==> src/rtl/matrix_operand_loader.sv <==
// matrix_operand_loader: byte-serial loader for one 5x5 signed matrix plus a scalar, held behind a valid/ready output
//   clk, rst        rising-edge clock, synchronous active-high reset
//   clear           synchronous abort of the partial or held operand set
//   in_valid/in_ready/in_data    byte stream: 25 row-major elements, then the scalar
//   out_valid/out_ready          operand-set handshake toward the ALU stage
//   A_flat, scalar  assembled operands, element i at A_flat[i*ELEM_W +: ELEM_W]
//   load_count      bytes accepted in the current set (26 while holding)
module matrix_operand_loader #(
    parameter int ELEM_W  = 8,
    parameter int N_ELEMS = 25
) (
    input  logic                      clk,
    input  logic                      rst,
    input  logic                      clear,
    input  logic                      in_valid,
    input  logic [ELEM_W-1:0]         in_data,
    output logic                      in_ready,
    output logic                      out_valid,
    input  logic                      out_ready,
    output logic [ELEM_W*N_ELEMS-1:0] A_flat,
    output logic [ELEM_W-1:0]         scalar,
    output logic [4:0]                load_count
);
    typedef enum logic {LOAD, HOLD} state_t;
    state_t state;
    assign in_ready  = state == LOAD;
    assign out_valid = state == HOLD;
    always_ff @(posedge clk) begin
        if (rst || clear) begin
            state      <= LOAD;
            load_count <= '0;
            A_flat     <= '0;
            scalar     <= '0;
        end else if (state == LOAD) begin
            if (in_valid) begin
                // the byte after the last matrix element is the scalar and completes the set
                if (load_count == 5'(N_ELEMS)) begin
                    scalar <= in_data;
                    state  <= HOLD;
                end else begin
                    A_flat[int'(load_count)*ELEM_W +: ELEM_W] <= in_data;
                end
                load_count <= load_count + 5'd1;
            end
        end else if (out_ready) begin
            // matrix and scalar are left in place and get overwritten byte by byte
            state      <= LOAD;
            load_count <= '0;
        end
    end
endmodule
==> config.mk <==
export PLATFORM = asap7
export DESIGN_NAME = matrix_operand_loader
export DESIGN_NICKNAME = d
export VERILOG_FILES = /design/src/rtl/matrix_operand_loader.sv
export SDC_FILE = /design/constraint.sdc
export NUM_CORES = 1
export LEC_CHECK = 0
export CAP_MARGIN = 25
export CORE_MARGIN = 2
export CORE_UTILIZATION = 50
export CORNER = WC
export CTS_BUF_LIST = BUFx4_ASAP7_75t_R BUFx8_ASAP7_75t_R BUFx16f_ASAP7_75t_R
export DETAILED_ROUTE_END_ITERATION = 10
export DONT_BUFFER_PORTS = 1
export PLACE_DENSITY = 0.75
export SLEW_MARGIN = 10
export SYNTH_ARGS = -nofsm -noshare
export SYNTH_HDL_FRONTEND = slang
export SYNTH_SLANG_ARGS = --single-unit
export TNS_END_PERCENT = 1
==> constraint.sdc <==
# times in ps, capacitances in fF
create_clock -name clk -period 380 [get_ports clk]
set_input_delay 19 -clock clk [delete_from_list [all_inputs] [get_ports clk]]
set_output_delay 19 -clock clk [all_outputs]
set_load 1 [all_outputs]
After elaboration in Yosys (flattened, before gate mapping)
Cells that the tools add are included.
W data, S select, Z words.
{"block": "totals", "ff_bits": 214, "out_inout_bits": 215}
{"block": "op_classes", "add_sub_neg": 2, "n_eq_ne": 2, "shifts": 2, "mux": 8, "bitwise_logic": 2, "reduce_logical": 5}
{"op": "$bwmux W200", "n": 1}
{"op": "$shift A8 B33 Y200 const A", "n": 1}
{"op": "$shiftx A8 B33 Y200", "n": 1}
{"op": "$neg A8 Y33", "n": 1}
{"op": "$mux W5", "n": 3}
{"op": "$reduce_and A3 Y1", "n": 2}
{"op": "$add A5 B1 Y5 const B", "n": 1}
{"op": "$eq A5 B5 Y1 const B", "n": 1}
{"op": "$mux W1", "n": 4}
{"op": "$ne A2 B2 Y1 const B", "n": 1}
{"op": "$not A1 Y1", "n": 2}
{"op": "$reduce_and A2 Y1", "n": 1}
{"op": "$reduce_bool A2 Y1", "n": 1}
{"op": "$logic_or A1 B1 Y1", "n": 1}

Longest topological paths before layout
Gate-level depths: netlist of run 1.
{"block": "depth", "depth_word": 4, "mapped_depth": 9, "mapped_depth_nobuf": 4}

Least setup slack after synthesis of run 1
No wires, ideal clock.
{"block": "synth_timing", "path_type": "reg-to-reg", "startpoint": "reg state, in the netlist out_valid", "endpoint": "reg A_flat[95]", "setup_ps": 27.3, "arrival_time_ps": 407.8, "t_required_ps": 352.7, "path_slack_ps": -55.1, "path_stages_with_launch": 9, "synth_period_minus_slack_ps": 435.1, "path_cell_list": "DFFHQNx1 -> BUFx12f -> NAND3x1 -> OR5x1 -> BUFx3 -> BUFx6f -> NAND2x1 -> OA211x2 -> BUFx3"}
{"block": "synth_between", "elab_chain_len": 2}
{"element": "start: declaration", "line_no": "25", "rtl": "state_t state;"}
{"element": "start signal: assignment", "line_no": "30", "rtl": "state <= LOAD;"}
{"element": "start signal: assignment", "line_no": "39", "rtl": "state <= HOLD;"}
{"element": "start signal: assignment", "line_no": "47", "rtl": "state <= LOAD;"}
{"element": "$not A1 Y1 (no source line)"}
{"element": "$reduce_and A3 Y1 (no source line)"}
{"element": "end signal: indexed assignment", "line_no": "41", "rtl": "A_flat[int'(load_count)*ELEM_W +: ELEM_W] <= in_data;"}
{"element": "end: declaration", "line_no": "20", "rtl": "output logic [ELEM_W*N_ELEMS-1:0] A_flat,"}
Every way passes these cells.
A chain may end at the register's enable or synchronous reset.

Worst setup path in the final report of run 1
{"block": "layout_timing", "startpoint": "reg load_count[0]", "endpoint": "reg A_flat[23]"}
{"block": "layout_between", "elab_chain_len": 3}
{"element": "start: declaration", "line_no": "22", "rtl": "output logic [4:0] load_count"}
{"element": "start signal: assignment", "line_no": "43", "rtl": "load_count <= load_count + 5'd1;"}
{"element": "$neg A8 Y33 / $eq A5 B5 Y1 (equally long branches)", "line_no": "41, 37"}
{"element": "$shiftx A8 B33 Y200 (tied with other cells)", "line_no": "41"}
{"element": "$bwmux W200 / $reduce_and A3 Y1 (equally long branches)"}
Parallel ways exist; a longest one is shown, timed or not.

==> results of run 1 <==
## what timing repair did
| item | 4_1_cts | 5_1_grt |
|---|---|---|
| pin swaps | 6 | 27 |
| gates cloned | 1 | 0 |
| setup endpoints to repair | 62 | 164 |
| hold buffers | 31 | 2 |
| setup buffers | 2 | 2 |
| gates resized for setup | 13 | 22 |
| hold endpoints to repair | 200 | 16 |
## Yosys cell counts (all sizes together)
cell    count
BUF       244
INV       221
DFFHQN    214
OA211     146
NAND2     127
AND3       35
OR3        35
AO21       29
OAI21      26
NOR2       25
AND2       20
OA21       18
OR2        17
OR4        16
OR5        15
AND4       10
AND5       10
AOI21       4
NAND3       4
XNOR2       2
AO33        1
NOR3        1
## stage by stage
stage,power (W),setup slack (ps),hold WS (ps),setup TNS [ps],std cells
after floorplan,0.000582,-46.8,40.1,-3941,1220
after global placement,0.000580,-12.4,41.5,-171,1185
after detailed placement,0.000580,-16.1,41.6,-270,1185
after CTS,0.00103,-16.7,0.109,-629,1267
after global routing,0.00105,-25.5,4.16,-1286,1271
final,0.00103,-20.3,5.85,-820,1271
## routing by layer
layer | vias up | share of wire (%) | global-route usage (%)
M1 | 3596 | - | -
M2 | 5118 | 37 | 20.8
M3 | 732 | 45 | 17.3
M4 | 179 | 15 | 4.69
M5 | 0 | 4.0 | 2.22
M6 | 0 | 0 | 0
M7 | - | 0 | 0
## power breakdown
| part | internal [W] | switching [W] | leakage, nW |
|---|---|---|---|
| clock network | 0.000264 | 0.000191 | 129 |
| logic | 0.0000145 | 0.0000310 | 1480 |
| registers | 0.000527 | 0.000000579 | 538 |
| total | 0.000806 | 0.000222 | 2150 |
## state kept, by name, summed over array words and instances, names as in the netlist
register	cells
out_valid	1
scalar	8
load_count	5
A_flat	200
## tightest hold or removal path, delay by kind of cell
family	cells	cell delay, ps
buf+inv	5	112
compound gates	1	29
simple gates	1	11
## how the worst max path moves through the flow
stage                        endpoint
after global placement    A_flat[170]
after CTS                 A_flat[170]
after detailed placement  A_flat[174]
after global routing       A_flat[23]
final                      A_flat[23]
after floorplan            A_flat[70]
## cells by family after synthesis
logic type | count (synthesis)
flops | 214
simple gates | 315
compound gates | 224
buf+inv | 465
xor+xnor | 2
## area by class of cell
class / count / share of cell area [%]
sequential: 214 / 41.3
timing repair buffer: 121 / 7.95
clock buffer: 42 / 4.37
tap: 126 / 2.43
multi-input combinational: 541 / 37.1
clock inverter: 6 / 0.453
inverter: 221 / 6.48
==> out/results.ini, run 1 <==
[worst_setup_path]
crit_path_top_delay_cell = DFFHQNx2
cpMostUsedCell = BUFx6f
timing.rr.end = A_flat[23]
crit_cells = 7
crit_arrival_ps = 516
reg2reg_slack_ps = -20
cp.required_ps = 496
critical-path-top-delay-family = simple AND/OR/NAND/NOR gates
setup.worst_path.start = load_count[0]
worstSetupEndpointType = register
timing.rr.start = load_count[0]
critPathLaunchType = register
worstSetupPathType = register to register
critical_path_peak_fanout = 15
slowest_delay_ps = 90
reg2reg_depth = 7
worstPathBufferInverterCount = 3
cp_cell_sequence = BUFx6f > BUFx6f > NAND3x2 > OR5x1 > BUFx6f > NAND2x1 > OA211x2

[synthesis]
synthAdderAreaFrac_pct = 0
yosysWarnings = 1
ys_ff_latch = 214
synthesis.area_um2 = 149
syn_area_per_cell_um2 = 0.122
synth_cell_types = 33
synth_compound_area_share_pct = 16.8
ys_top_cells_by_area = DFFHQNx1, OA211x2, NAND2x1
synth_seq_area_share_pct = 41.8
synthXorXnorAreaFrac_pct = 0.215
synth_fp_nets = 1233
synth_top_area_cell = DFFHQNx1
synthCells = 1220
yosys.area_share.simple_pct = 20.1
yosysTopAreaCellShare_pct = 41.8
synth_comb_area_leader = buffers and inverters

[final_layout]
antenna_cells_inserted = 0
syn2layout_area_growth_pct = 1.48
drive_gt1_share_pct = 34.9
fillCellCount = 1398
multiInputGateArea_um2 = 56.1
finish.instance_area_um2 = 151
post-route-util_pct = 51.8
final_cell_mix = INVx1, DFFHQNx1, OA211x2
nets = 1139
seq_area_um2 = 62.4
layout.cells.most_common = INVx1

[cts]
clock_path_buffers = 3
cts_tree = done
path_clk_slew_ps = 25
clock_latency_ps = 144
cts.sink_count = 214
cts_buffers = 27
clk_root_buffer_cell = BUFx4
cts_htree_levels = 1

[routing]
wl_m4_um = 533
m3WireLength_um = 1630
wl_m2_um = 1330
first_pass_iters = 4
drt-vias-per-instance = 7.57
routed_wl_um = 3640
dr_total_vias = 9625
antenna_left = 0
drt_iter0_markers = 325
wl_per_cell_um = 2.87
drc = 0

[floorplanning]
start_util_pct = 51.1
die_y_um = 21.3
fp.dieArea_um2 = 452
num_io_pins = 228
die_w_um = 21.3
core_area_um2 = 292
fp-row-count = 63

[sta]
setup_slack_ps = -20.3
max_freq_mhz = 2500
skew_ps = 13.3
min_period_ps = 400
setup_viol = 92
worstMarginPinSlew_ps = 177
hold_viol = 0
slew_headroom_pct = 44.8
rsz0062_at_grt = yes
fin_crit_sh_pct = 105
final_max_slew_viol_count = 0

[min_path]
hold_path.class = input port to register
hp-start = out_ready
min_to = out_valid
min_path_cells = 7

[global_routing]
grt_pass1_vias = 8566
grt_usage_pct = 9.20
grt_max_degree = 63
grt_overflow = 0
grt_pass1_wl_um = 5250

[placement]
dp_hpwl_um = 2570
io_buffers = 0
place_area_um2 = 140
gp_congestion = 0.574

[flow_run]
max_cap_viol_count = 0

[power_and_ir_drop]
vdd_drop_max_uv = 2500
power.leakage_nw = 2150
power_density_nw_per_um2 = 6810

[run_status]
status = finished, violations left
violations = negative setup slack

(Power assumes the default switching activity.)
==> inputs of run 2 (changes only) <==
--- a/config.mk
+++ b/config.mk
@@ -6,13 +6,12 @@
 export NUM_CORES = 1
 export LEC_CHECK = 0
 export CAP_MARGIN = 25
-export CORE_MARGIN = 2
 export CORE_UTILIZATION = 50
 export CORNER = WC
 export CTS_BUF_LIST = BUFx4_ASAP7_75t_R BUFx8_ASAP7_75t_R BUFx16f_ASAP7_75t_R
 export DETAILED_ROUTE_END_ITERATION = 10
 export DONT_BUFFER_PORTS = 1
-export PLACE_DENSITY = 0.75
+export PLACE_DENSITY = 0.7
 export SLEW_MARGIN = 10
 export SYNTH_ARGS = -nofsm -noshare
 export SYNTH_HDL_FRONTEND = slang
==> run 2 against run 1 <==
  * The run still ends with negative setup slack unresolved
  * Clock skew down 1.8 ps
  * Register-to-register slack better by 4 ps
  * Via count is 2.2% higher
  * Clock power decreased by 9.0%
  * Global-route usage increased by 1.5 points
  * Die area shrank 18%
  * Clock-buffer cell count shrank 2
  * Combinational power grew 6.0%
  * Non-clock buffer count increased by 24
  * Critical endpoint is now A_flat[58]
  * Largest power group unchanged
==> out/results.ini, run 2 (synthesis gave the netlist of run 1 again) <==
[sta]
hold_viol = 0
final_max_slew_viol_count = 0
setup_viol = 71
skew_ps = 11.4
setup_slack_ps = -16.1
slew_headroom_pct = 20.2
min_period_ps = 396
max_freq_mhz = 2520
fin_crit_sh_pct = 104
worstMarginPinSlew_ps = 255
rsz0062_at_grt = yes

[final_layout]
antenna_cells_inserted = 0
post-route-util_pct = 52.2
final_cells = 1287
multiInputGateArea_um2 = 56.6
largest-register = A_flat
drive_gt1_share_pct = 35.8
final_cell_mix = INVx1, DFFHQNx1, OA211x2
layout.cells.most_common = INVx1
nets = 1162
largest_reg_flops = 200
seq_area_um2 = 62.4
top_regs = A_flat: 200 flops, scalar: 8 flops, load_count: 5 flops
fillCellCount = 1470
syn2layout_area_growth_pct = 2.48

[placement]
io_buffers = 0
dp_cells = 1194
dp_hpwl_um = 2320
gp_congestion = 0.568

[power_and_ir_drop]
power.leakage_nw = 2190
vdd_drop_max_uv = 2510
power_density_nw_per_um2 = 6490

[global_routing]
grt_usage_pct = 10.7
grt_overflow = 0
grt_pass1_vias = 8720
grt_pass1_wl_um = 4930
grt_max_degree = 79

[worst_setup_path]
critical_path_peak_fanout = 17
crit_arrival_ps = 523
worstSetupEndpointType = register
slowest_delay_ps = 87
worstSetupPathType = register to register
cp_cell_sequence = BUFx6f > OR2x2 > BUFx6f > OR4x1 > OR2x2 > OA211x2
critPathLaunchType = register
crit_path_top_delay_cell = DFFHQNx1
critical-path-top-delay-family = simple AND/OR/NAND/NOR gates
worstPathBufferInverterCount = 2
cp.required_ps = 507

[routing]
wl_per_cell_um = 2.67
routed_wl_um = 3440
drc = 0
m3WireLength_um = 1540
drt-vias-per-instance = 7.64
drt_iter0_markers = 278
dr_total_vias = 9834
antenna_left = 0
first_pass_iters = 4
wl_m4_um = 473
wl_m2_um = 1290

[floorplanning]
fp-row-count = 63
core_area_um2 = 293
num_io_pins = 228
die_y_um = 19.3
start_util_pct = 50.9
die_w_um = 19.3
fp.dieArea_um2 = 371

[flow_run]
max_cap_viol_count = 0

[run_status]
status = finished, violations left
violations = negative setup slack

[cts]
cts_tree = done
cts.sink_count = 214
clock_latency_ps = 142
cts_buffers = 26
clk_root_buffer_cell = BUFx4
cts_htree_levels = 1
path_clk_slew_ps = 24
clock_path_buffers = 3

[min_path]
hold_path.class = input port to register

==> run 2: changes by cell type in the layout (fill, tap and decap cells not counted), moves of 2 or more <==
cell | previous run | this run
AND5x1 | 6 | 3
AND5x2 | 4 | 7
BUFx2 | 63 | 82
BUFx4 | 10 | 13
BUFx4f | 2 | 0
BUFx6f | 37 | 44
BUFx8 | 32 | 27
INVx1 | 215 | 217
INVx2 | 6 | 0
NAND2x1 | 123 | 125
NAND2x2 | 4 | 2
==> run 2: stage by stage <==
stage | hold WS [ps] | TNS, ps | area (um2) | total power [W] | setup slack, ps
3_5_place_dp | 41.4 | -694 | 141 | 0.000580 | -20.6
3_3_place_gp | 41.6 | -527 | 141 | 0.000580 | -18.6
2_1_floorplan | 40.1 | -3941 | 150 | 0.000582 | -46.8
5_1_grt | 3.75 | -1836 | 153 | 0.00101 | -27.4
6_report | 11.6 | -385 | 153 | 0.000991 | -16.1
4_1_cts | 0.135 | -528 | 151 | 0.000991 | -15.5
==> run 2: worst register-to-register path: cells and delay by family (launching register included) <==
| family | cells | stage delay [ps] |
|---|---|---|
| simple gates | 3 | 162 |
| flops | 1 | 87 |
| buf+inv | 2 | 79 |
| compound gates | 1 | 53 |
==> run 2: layout make-up <==
type,count,share of cell area [%]
sequential,214,40.9
multi-input combinational,541,37.1
timing repair buffer,145,9.31
inverter,221,6.42
clock buffer,40,3.96
tap,126,2.40
==> run 2: report_power, final <==
group          internal (W)  switching, W
Sequential         0.000528   0.000000599
Combinational     0.0000164     0.0000318
Clock              0.000235      0.000178
Total              0.000779      0.000211
==> run 2: path summary, 6_finish.rpt <==
check / slack [ps] / endpoint / start / depth (start not counted)
max reg2reg: -16 / A_flat[58] / load_count[1] / 6
min reg2reg: 94 / A_flat[59] / A_flat[59] / 2
max: -16 / A_flat[58] / load_count[1] / 6
min: 12 / scalar[0] / in_data[0] / 3
==> run 2: timing repair <==
item / CTS / global route
resized for setup: 12 / 29
endpoints found under the hold margin: 203 / 11
hold buffers: 44 / 3
setup buffers: 1 / 5
setup endpoints to repair: 150 / 197
pin swaps: 15 / 28
==> run 2: routing by layer <==
metal  GRT usage (%)  part of all wire (%)  vias up
M1                 -                     -     3634
M6                 0                     0        0
M4              4.95                    14      166
M2              24.6                    37     5341
M7                 0                     0        -
M5              2.69                   4.0        0
M3              20.2                    45      693
==> inputs of run 3 (changes only) <==
==> constraint.sdc (replaced) <==
# times in ps, capacitances in fF
create_clock -name clk -period 360 [get_ports clk]
set_input_delay 18 -clock clk [delete_from_list [all_inputs] [get_ports clk]]
set_output_delay 18 -clock clk [all_outputs]
set_load 1 [all_outputs]
==> run 3 against run 2 <==
  * The flow finishes with violations (negative hold slack, negative setup slack)
  * Power grew 7.2%
  * Setup slack lost 22 ps
  * Critical endpoint is now A_flat[123]
  * Clock-buffer cell count grew 2
  * Combinational power grew 3%
  * Clock power grew 9.7%
  * Clock skew shrank 0.48 ps
  * Final cell count grew 0.93%
  * Die area is the same
  * Routed wire length shrank 0.58%
  * Register-to-register slack lost 22 ps
  * Non-clock buffer count grew 8
  * Critical path depth is the same
==> out/results.ini, run 3 (synthesis gave the netlist of run 1 again) <==
[global_routing]
grt_pass1_wl_um = 4990
grt_usage_pct = 10.7
grt_max_degree = 76
grt_pass1_vias = 8840
grt_overflow = 0

[sta]
hold_viol = 29
holdWs_ps = -98.6
setup_tns_ps = -3394
final_max_slew_viol_count = 0
worstMarginPinSlew_ps = 181
slew_headroom_pct = 43.6
setup_viol = 196
rsz0062_at_grt = yes
setup_slack_ps = -37.6
skew_ps = 10.9
max_freq_mhz = 2520
min_period_ps = 398
fin_crit_sh_pct = 110

[power_and_ir_drop]
power_density_nw_per_um2 = 6890
vdd_drop_max_uv = 3000
power.leakage_nw = 2230

[final_layout]
top_regs = A_flat: 200 flops, scalar: 8 flops, load_count: 5 flops
drive_gt1_share_pct = 36.8
syn2layout_area_growth_pct = 3.39
largest-register = A_flat
nets = 1170
post-route-util_pct = 52.6
layout.cells.most_common = INVx1
largest_reg_flops = 200
finish.instance_area_um2 = 154
final_cell_mix = INVx1, DFFHQNx1, OA211x2
antenna_cells_inserted = 0
final_cells = 1299

[floorplanning]
die_y_um = 19.3
fp.dieArea_um2 = 371
fp-row-count = 63
die_w_um = 19.3
start_util_pct = 50.9
num_io_pins = 228
core_area_um2 = 293

[cts]
clk_root_buffer_cell = BUFx4
clock_path_buffers = 3
cts.sink_count = 214
clock_latency_ps = 142
path_clk_slew_ps = 24
cts_buffers = 26
cts_tree = done
cts_htree_levels = 1

[min_path]
hp-start = in_data[3]
min_to = A_flat[195]
min_path_cells = 1
hold_path.class = input port to register

[placement]
io_buffers = 0
dp_hpwl_um = 2290
dp_cells = 1204
place_area_um2 = 142
gp_congestion = 0.575

[worst_setup_path]
reg2reg_depth = 6
crit_arrival_ps = 514
worstPathBufferInverterCount = 2
timing.rr.end = A_flat[123]
timing.rr.start = load_count[2]
critPathLaunchType = register
reg2reg_slack_ps = -38
slowest_delay_ps = 95
critical-path-top-delay-family = simple AND/OR/NAND/NOR gates
worstSetupPathType = register to register
critical_path_peak_fanout = 13
crit_path_top_delay_cell = DFFHQNx1
cp.required_ps = 477
cp_cell_sequence = BUFx3 > OR4x1 > OR3x1 > BUFx6f > NAND2x1 > OA211x2
worstSetupEndpointType = register

[routing]
first_pass_iters = 4
antenna_left = 0
m3WireLength_um = 1500
dr_total_vias = 9830
drc = 0
wl_per_cell_um = 2.63
wl_m2_um = 1290
drt_iter0_markers = 371
routed_wl_um = 3420
drt-vias-per-instance = 7.57
wl_m4_um = 477

[flow_run]
max_cap_viol_count = 0

[run_status]
status = finished, violations left
violations = negative hold slack, negative setup slack

## run 3: cell count changes in the layout (fill, tap and decap cells not counted), moves of 2 or more
| cell | delta |
|---|---|
| BUFx8 | +2 |
| INVx2 | +3 |
| BUFx3 | +12 |
| BUFx4f | +2 |
| OR3x1 | -2 |
| OR3x2 | +2 |
| NAND2x1 | -2 |
| NAND2x2 | +2 |
| BUFx2 | -7 |
## run 3: worst register-to-register path: stages (launching register included)
cell,delay [ps]
DFFHQNx1,95
BUFx3,49
OR4x1,64
OR3x1,59
BUFx6f,41
NAND2x1,25
OA211x2,41
## run 3: worst max path at each step
stage | start | endpoint | slack, ps | depth (start not counted)
finish | load_count[2] | A_flat[123] | -38 | 6
global route | load_count[2] | A_flat[123] | -46 | 6
CTS | load_count[2] | A_flat[123] | -33 | 6
detailed placement | load_count[3] | A_flat[155] | -41 | 6
global placement | load_count[3] | A_flat[157] | -35 | 6
floorplan | out_valid | A_flat[70] | -67 | 8
## run 3: power by group
| group | switching, W | internal [W] |
|---|---|---|
| clock | 0.000190 | 0.000263 |
| combinational | 0.0000320 | 0.0000177 |
| sequential | 0.000000649 | 0.000557 |
## run 3: layout make-up
cell class | count | area (um2)
clock buffers | 42 | 6.40
clock inverters | 2 | 0.131
fillers | 1454 | 139
inverters | 221 | 9.78
multi-input cells | 541 | 56.7
flip-flops and latches | 214 | 62.4
well taps | 126 | 3.67
repair buffers | 153 | 15.0
## run 3: metrics by stage
step           power [W]  worst slack (ps)
2_1_floorplan   0.000614             -66.8
3_3_place_gp    0.000613             -35.0
3_5_place_dp    0.000613             -40.7
4_1_cts          0.00106             -33.0
5_1_grt          0.00109             -46.5
6_report         0.00106             -37.6
## run 3: metal layers
layer | vias up | global-route usage (%)
M7 | - | 0
M6 | 0 | 0
M1 | 3655 | -
M2 | 5280 | 25.4
M3 | 720 | 19.8
M5 | 2 | 2.96
M4 | 173 | 4.73
## run 3: timing repair
item,CTS,global route
hold buffers,41,6
cloned,0,0
pin swaps,44,27
setup endpoints to repair,208,212
setup buffers,4,0
endpoints found under the hold margin,204,76
gates resized for setup,49,3
